$ cat src/rtl/dct_zigzag_out.sv
// dct_zigzag_out: double-buffered serializer for 8x8 DCT coefficient blocks.
// A block is captured in parallel on the cycle clk_cnt hits CNT_CLK. It is
// then streamed one coefficient per beat in JPEG zigzag order over
// valid/ready. Two banks let a new block land while the previous one is
// still draining under back-pressure.
module dct_zigzag_out #(
  parameter int CNT_CLK = 0,
  parameter int DATA_W  = 24
) (
  input  logic              clk,
  input  logic              rst,
  input  logic [3:0]        clk_cnt,
  input  logic [DATA_W-1:0] i0,  i1,  i2,  i3,  i4,  i5,  i6,  i7,
  input  logic [DATA_W-1:0] i8,  i9,  i10, i11, i12, i13, i14, i15,
  input  logic [DATA_W-1:0] i16, i17, i18, i19, i20, i21, i22, i23,
  input  logic [DATA_W-1:0] i24, i25, i26, i27, i28, i29, i30, i31,
  input  logic [DATA_W-1:0] i32, i33, i34, i35, i36, i37, i38, i39,
  input  logic [DATA_W-1:0] i40, i41, i42, i43, i44, i45, i46, i47,
  input  logic [DATA_W-1:0] i48, i49, i50, i51, i52, i53, i54, i55,
  input  logic [DATA_W-1:0] i56, i57, i58, i59, i60, i61, i62, i63,
  output logic [DATA_W-1:0] out_data,
  output logic [5:0]        out_idx,
  output logic              out_valid,
  input  logic              out_ready,
  output logic              out_last,
  output logic              overrun
);

  localparam logic [3:0] CAP_CNT = 4'(CNT_CLK);

  // Zigzag position -> raster index (row*8 + column).
  localparam logic [5:0] ZZ [64] = '{
    6'd0,  6'd1,  6'd8,  6'd16, 6'd9,  6'd2,  6'd3,  6'd10,
    6'd17, 6'd24, 6'd32, 6'd25, 6'd18, 6'd11, 6'd4,  6'd5,
    6'd12, 6'd19, 6'd26, 6'd33, 6'd40, 6'd48, 6'd41, 6'd34,
    6'd27, 6'd20, 6'd13, 6'd6,  6'd7,  6'd14, 6'd21, 6'd28,
    6'd35, 6'd42, 6'd49, 6'd56, 6'd57, 6'd50, 6'd43, 6'd36,
    6'd29, 6'd22, 6'd15, 6'd23, 6'd30, 6'd37, 6'd44, 6'd51,
    6'd58, 6'd59, 6'd52, 6'd45, 6'd38, 6'd31, 6'd39, 6'd46,
    6'd53, 6'd60, 6'd61, 6'd54, 6'd47, 6'd55, 6'd62, 6'd63
  };

  typedef enum logic {IDLE, STREAM} state_t;

  logic [DATA_W-1:0] in_blk [64];
  logic [DATA_W-1:0] bank_q [2][64];

  state_t     state_q, state_d;
  logic [1:0] full_q, full_d;
  logic       wr_sel_q, wr_sel_d;
  logic       rd_sel_q, rd_sel_d;
  logic [5:0] rd_pos_q, rd_pos_d;
  logic       overrun_q, overrun_d;

  logic cap, hs, last_hs, wr_free, cap_acc;

  assign in_blk = '{
    i0,  i1,  i2,  i3,  i4,  i5,  i6,  i7,  i8,  i9,  i10, i11, i12, i13, i14, i15,
    i16, i17, i18, i19, i20, i21, i22, i23, i24, i25, i26, i27, i28, i29, i30, i31,
    i32, i33, i34, i35, i36, i37, i38, i39, i40, i41, i42, i43, i44, i45, i46, i47,
    i48, i49, i50, i51, i52, i53, i54, i55, i56, i57, i58, i59, i60, i61, i62, i63
  };

  // Capture and handshake strobes; a bank whose last beat retires this edge
  // already counts as free for an incoming block.
  always_comb begin
    cap     = (clk_cnt == CAP_CNT);
    hs      = (state_q == STREAM) && out_ready;
    last_hs = hs && (rd_pos_q == 6'd63);
    wr_free = !full_q[wr_sel_q] || (last_hs && (rd_sel_q == wr_sel_q));
    cap_acc = cap && wr_free;
  end

  // Next-state: bank bookkeeping, read pointer and read FSM.
  always_comb begin
    state_d   = state_q;
    full_d    = full_q;
    wr_sel_d  = wr_sel_q;
    rd_sel_d  = rd_sel_q;
    rd_pos_d  = rd_pos_q;
    overrun_d = overrun_q;

    if (hs) rd_pos_d = rd_pos_q + 6'd1;
    if (last_hs) begin
      full_d[rd_sel_q] = 1'b0;
      rd_sel_d         = ~rd_sel_q;
    end
    // Set after the clear so a same-edge refill of the freed bank wins.
    if (cap_acc) begin
      full_d[wr_sel_q] = 1'b1;
      wr_sel_d         = ~wr_sel_q;
    end else if (cap) begin
      overrun_d = 1'b1;
    end

    if (state_q == IDLE) begin
      if (full_q[rd_sel_q]) state_d = STREAM;
    end else begin
      // Stay streaming straight into the other bank so there is no bubble.
      if (last_hs && !full_q[~rd_sel_q]) state_d = IDLE;
    end
  end

  // Control state; async reset discards both banks by clearing full flags.
  always_ff @(posedge clk or posedge rst) begin
    if (rst) begin
      state_q   <= IDLE;
      full_q    <= 2'b00;
      wr_sel_q  <= 1'b0;
      rd_sel_q  <= 1'b0;
      rd_pos_q  <= 6'd0;
      overrun_q <= 1'b0;
    end else begin
      state_q   <= state_d;
      full_q    <= full_d;
      wr_sel_q  <= wr_sel_d;
      rd_sel_q  <= rd_sel_d;
      rd_pos_q  <= rd_pos_d;
      overrun_q <= overrun_d;
    end
  end

  // Coefficient storage; contents are only meaningful while the bank is full.
  always_ff @(posedge clk) begin
    if (cap_acc) begin
      for (int k = 0; k < 64; k++) bank_q[wr_sel_q][k] <= in_blk[k];
    end
  end

  assign out_valid = (state_q == STREAM);
  assign out_idx   = rd_pos_q;
  assign out_last  = out_valid && (rd_pos_q == 6'd63);
  assign out_data  = out_valid ? bank_q[rd_sel_q][ZZ[rd_pos_q]] : '0;
  assign overrun   = overrun_q;

endmodule

$ cat config.mk
export PLATFORM = ihp-sg13g2
export DESIGN_NAME = dct_zigzag_out
export DESIGN_NICKNAME = d
export VERILOG_FILES = /design/src/rtl/dct_zigzag_out.sv
export SDC_FILE = /design/constraint.sdc
export NUM_CORES = 2
export LEC_CHECK = 0
export BUFFER_PORTS_ARGS = -buffer_cell sg13g2_buf_2
export CORE_UTILIZATION = 45
export DETAILED_ROUTE_END_ITERATION = 10
export GPL_ROUTABILITY_DRIVEN = 0
export PLACE_DENSITY_LB_ADDON = 0.05
export SKIP_LAST_GASP = 1
export SLEW_MARGIN = 20
export SYNTH_ARGS = -nofsm -noshare
export SYNTH_HDL_FRONTEND = slang
export SYNTH_SLANG_ARGS = --single-unit
export TNS_END_PERCENT = 30
$ cat constraint.sdc
create_clock -name clk -period 2.17 [get_ports clk]
set_clock_uncertainty 0.05 [all_clocks]
set_input_delay 0.217 -clock clk [delete_from_list [all_inputs] [get_ports clk]]
set_output_delay 0.217 -clock clk [all_outputs]
set_load 0.05 [all_outputs]
==> flow_summary_export.csv <==
group,metric,value,unit
run_status,outcome,"finished with violations",
run_status,violations_in_the_final_reports,"fanout limit, setup timing",
pwr,total_power,256.2,mW
floorplan,floorplan.tapcells,0,
worst_setup_path,critical_path.startpoint_type,"flop",
worst_setup_path,worstPathRequired,1.90,ns
pwr,logic_pwr_share,35.5,%
global_routing,groute.usage.overall,14.45,%
global_routing,global_route_wire_length_before_repair,1051,mm
floorplan,ioPinCount,1576,
cells_and_area,finalInstanceArea,0.3690,mm^2
place,placedInstanceArea,0.3162,mm^2
worst_setup_path,crit_path_max_fo,8,
drt,route.detailed.drc,0,
drt,detailedRoute.firstIterationViolations,5837,
sta,finalMaxSlewViolations,0,
logic_synthesis,postSynth.topFlopCell,"dfrbpq_1",
pwr,intPower,190.4,mW
cells_and_area,final_cell_count_no_fill,18010,
logic_synthesis,yosysWarnings,1,
drt,vias_per_cell,5.817,
place,io_buffers,1575,
logic_synthesis,syn_area_cell,27.35,um^2
floorplan,start_util,45.13,%
cells_and_area,final_core_util,61.39,%
logic_synthesis,ys_types,40,
clocking,clkSlewWorstSetupHoldPaths,0.03,ns
clocking,number_of_sinks_handled_by_clock_tree_synthesis,3084,
worst_hold_path,cell_depth_of_the_worst_hold_path,4,
pwr,p_sw,65.80,mW
sta,whs,0.2166,ns
drt,drt_pre_antenna_iters,5,
global_routing,grt_overflow_total,0,
clocking,cts_tree,"done",
pwr,switch_share,25.68,%
pwr,seqPwrFrac,44.9,%
sta,setup_viol,2949,
sta,setup_ws,-1.768,ns
logic_synthesis,synth.top_cells.by_area,"dfrbpq_1 56%, mux2_1 21%, mux4_1 7.6%",
worst_hold_path,worst_hold_path_type,"input pin to flop",
place,dp_hpwl,632.9,mm
logic_synthesis,mappedNetlistArea,0.2713,mm^2
worst_setup_path,arrival,3.67,ns
sta,fanout_violations,4,
global_routing,pin_count_of_the_biggest_net_entering_global_routing,17,
job,cap_violations,0,
clocking,insertion_delay,0.52,ns
pwr,power_frac_clock,19.6,%
global_routing,first_global_vias,113400,
worst_setup_path,worstSetupEndpointType,"output port",
cells_and_area,drive_gt1_share,20.01,%
drt,route.antenna.remaining_nets,0,
drt,drt_wl_cell,42.98,um
clocking,clk_root_buffer_cell,"buf_16",
floorplan,floorplan_die_width,811.4,um
sta,timing_worst_slew_pin_value,0.5582,ns
sta,max-slew-margin-rel,77.74,%
clocking,cts-htree-levels,6,
cells_and_area,areaGrowthSynthToFinish,36.04,%
floorplan,core.rowCount,205,
logic_synthesis,post-synth-top-area-fraction,55.70,%
worst_setup_path,setup.worst_path.class,"flop to output port",
sta,layout_worst_path_cycle_share,181.5,%
worst_setup_path,timing.reg2reg.worst_path_depth,20,
global_routing,antenna_found_initial,165,
floorplan,placeableCoreArea,0.6011,mm^2
place,placed_cells_incl_taps,15720,
place,dp_slack,-1.766,ns
logic_synthesis,synth_most_common_cell,"mux2_1",
logic_synthesis,synth-seq-area-share,55.70,%
cells_and_area,nets,19500,
floorplan,die_h,811.4,um
floorplan,die_area,0.6584,mm^2
logic_synthesis,ys_seq_elements,3084,
logic_synthesis,post-synth-top-area-cell,"dfrbpq_1",
pwr,leakage_power_of_the_design,17970,nW
sta,finalHoldViolations,0,
pwr,powerDensity,694.3,mW/mm^2
drt,postRouteWirelength,774.3,mm
drt,num_vias,104800,
sta,fin_tns_setup,-505.31,ns
sta,max_clock_freq,254.0,MHz
pwr,vdd_ir_drop_max,35.77,mV
logic_synthesis,netlist_instances,9919,
clocking,cts.path.max_buffers,4,
sta,rsz0062_at_grt,"true",
logic_synthesis,yosys-top-cells-count,"3107 x mux2_1, 3084 x dfrbpq_1, 540 x mux4_1",
sta,fin_crit,3.938,ns
clocking,cts-buffers-inserted,455,
## cell usage in the layout (no fill, tap or decap), types with 31 or more instances in the layout
| cell type | n |
|---|---|
| dfrbpq_1 | 3078 |
| mux4_1 | 540 |
| buf_1 | 615 |
| nand3_1 | 472 |
| nor4_2 | 51 |
| buf_8 | 613 |
| a21oi_1 | 36 |
| and2_1 | 39 |
| or4_1 | 71 |
| buf_2 | 1954 |
| a22oi_1 | 117 |
| nor2b_1 | 75 |
| tiehi | 3072 |
| a21o_1 | 31 |
| nand2b_1 | 415 |
| buf_4 | 317 |
| a221oi_1 | 33 |
| nand2_1 | 425 |
| nand4_1 | 108 |
| mux2_1 | 3105 |
| nor2_1 | 173 |
| dlygate4sd3_1 | 1705 |
| buf_16 | 592 |
| antennanp | 32 |
| o21ai_1 | 148 |
| nor4_1 | 47 |
## registers in the layout (all words and copies together) (netlist names)
| name | cells |
|---|---|
| rd_sel_q | 1 |
| out_idx | 6 |
| wr_sel_q | 1 |
| bank_q | 3072 |
| full_q | 2 |
| overrun | 1 |
| out_valid | 1 |
## power groups by stage
stage          Clock (mW)  Sequential [mW]  Combinational, mW
2_1_floorplan           0              112               55.2
3_3_place_gp            0              115               83.1
3_5_place_dp            0              116               83.4
4_1_cts              50.2              115               89.5
5_1_grt              52.3              116               96.5
6_report             50.3              115               90.9
## routing by layer
metal   wire, um  GRT usage [%]  up-vias
Metal5      2637         0.1129        -
Metal4     23600         0.7035      179
Metal3    346000          23.71     2248
Metal2    402100          34.14    49860
Metal1         -              -    52500
## worst max-delay path, stage by stage, from the launching register on
cell and delay, ns:
dfrbpq_2 0.22, nand3b_1 0.13, o21ai_1 0.16, a221oi_1 0.11
buf_2 0.12, buf_16 0.09, buf_16 0.09, buf_1 0.08
buf_8 0.07, buf_8 0.09, buf_2 0.08, buf_8 0.08
nand2b_2 0.13, nand3_1 0.06, nand4_1 0.13, buf_4 0.11
nor4_2 0.45, buf_8 0.19, nand3_1 0.27, buf_4 0.17
nand3_1 0.16, buf_8 0.14
## cells by family (layout without fill, tap and decap cells)
family / count (synthesis) / in the layout / share of synthesized area (%)
buffers and inverters: 835 / 5827 / 7.743
XOR/XNOR: 10 / 10 / 0.05351
multiplexers: 3647 / 3647 / 28.37
flip-flops: 3084 / 3084 / 55.70
AND/OR/NAND/NOR: 1976 / 1976 / 6.724
AO/OA/AOI/OAI: 366 / 366 / 1.410
other: 1 / 3104 / 0.002676
## repair_timing
| item | CTS | global route |
|---|---|---|
| hold endpoints to repair | 3084 | 23 |
| endpoints found under the setup margin | 3094 | 3097 |
| setup buffers | 60 | 32 |
| hold buffers | 1686 | 19 |
| resized for setup | 202 | 111 |
| pin swaps | 105 | 98 |
## final cells by class
cell class	count	area, um^2
antenna	32	174.2
multi-input combinational	5999	99320
sequential	3084	151100
timing repair buffer	5311	73950
clock buffer	485	22000
tie	3072	22300
inverter	30	172.4
clock inverter	1	10.89
fill	27840	232100
## final timing paths
check	start	to	slack [ns]
min in group asynchronous	rst	wr_sel_q	0.46
hold / removal	clk_cnt[0]	overrun	0.22
setup reg to reg	out_idx[2]	bank_q[0][1132]	-0.36
hold reg to reg	overrun	overrun	0.24
max in group asynchronous	rst	out_valid	1.29
setup / recovery	out_idx[3]	out_data[5]	-1.77
(Power assumes the default switching activity.)
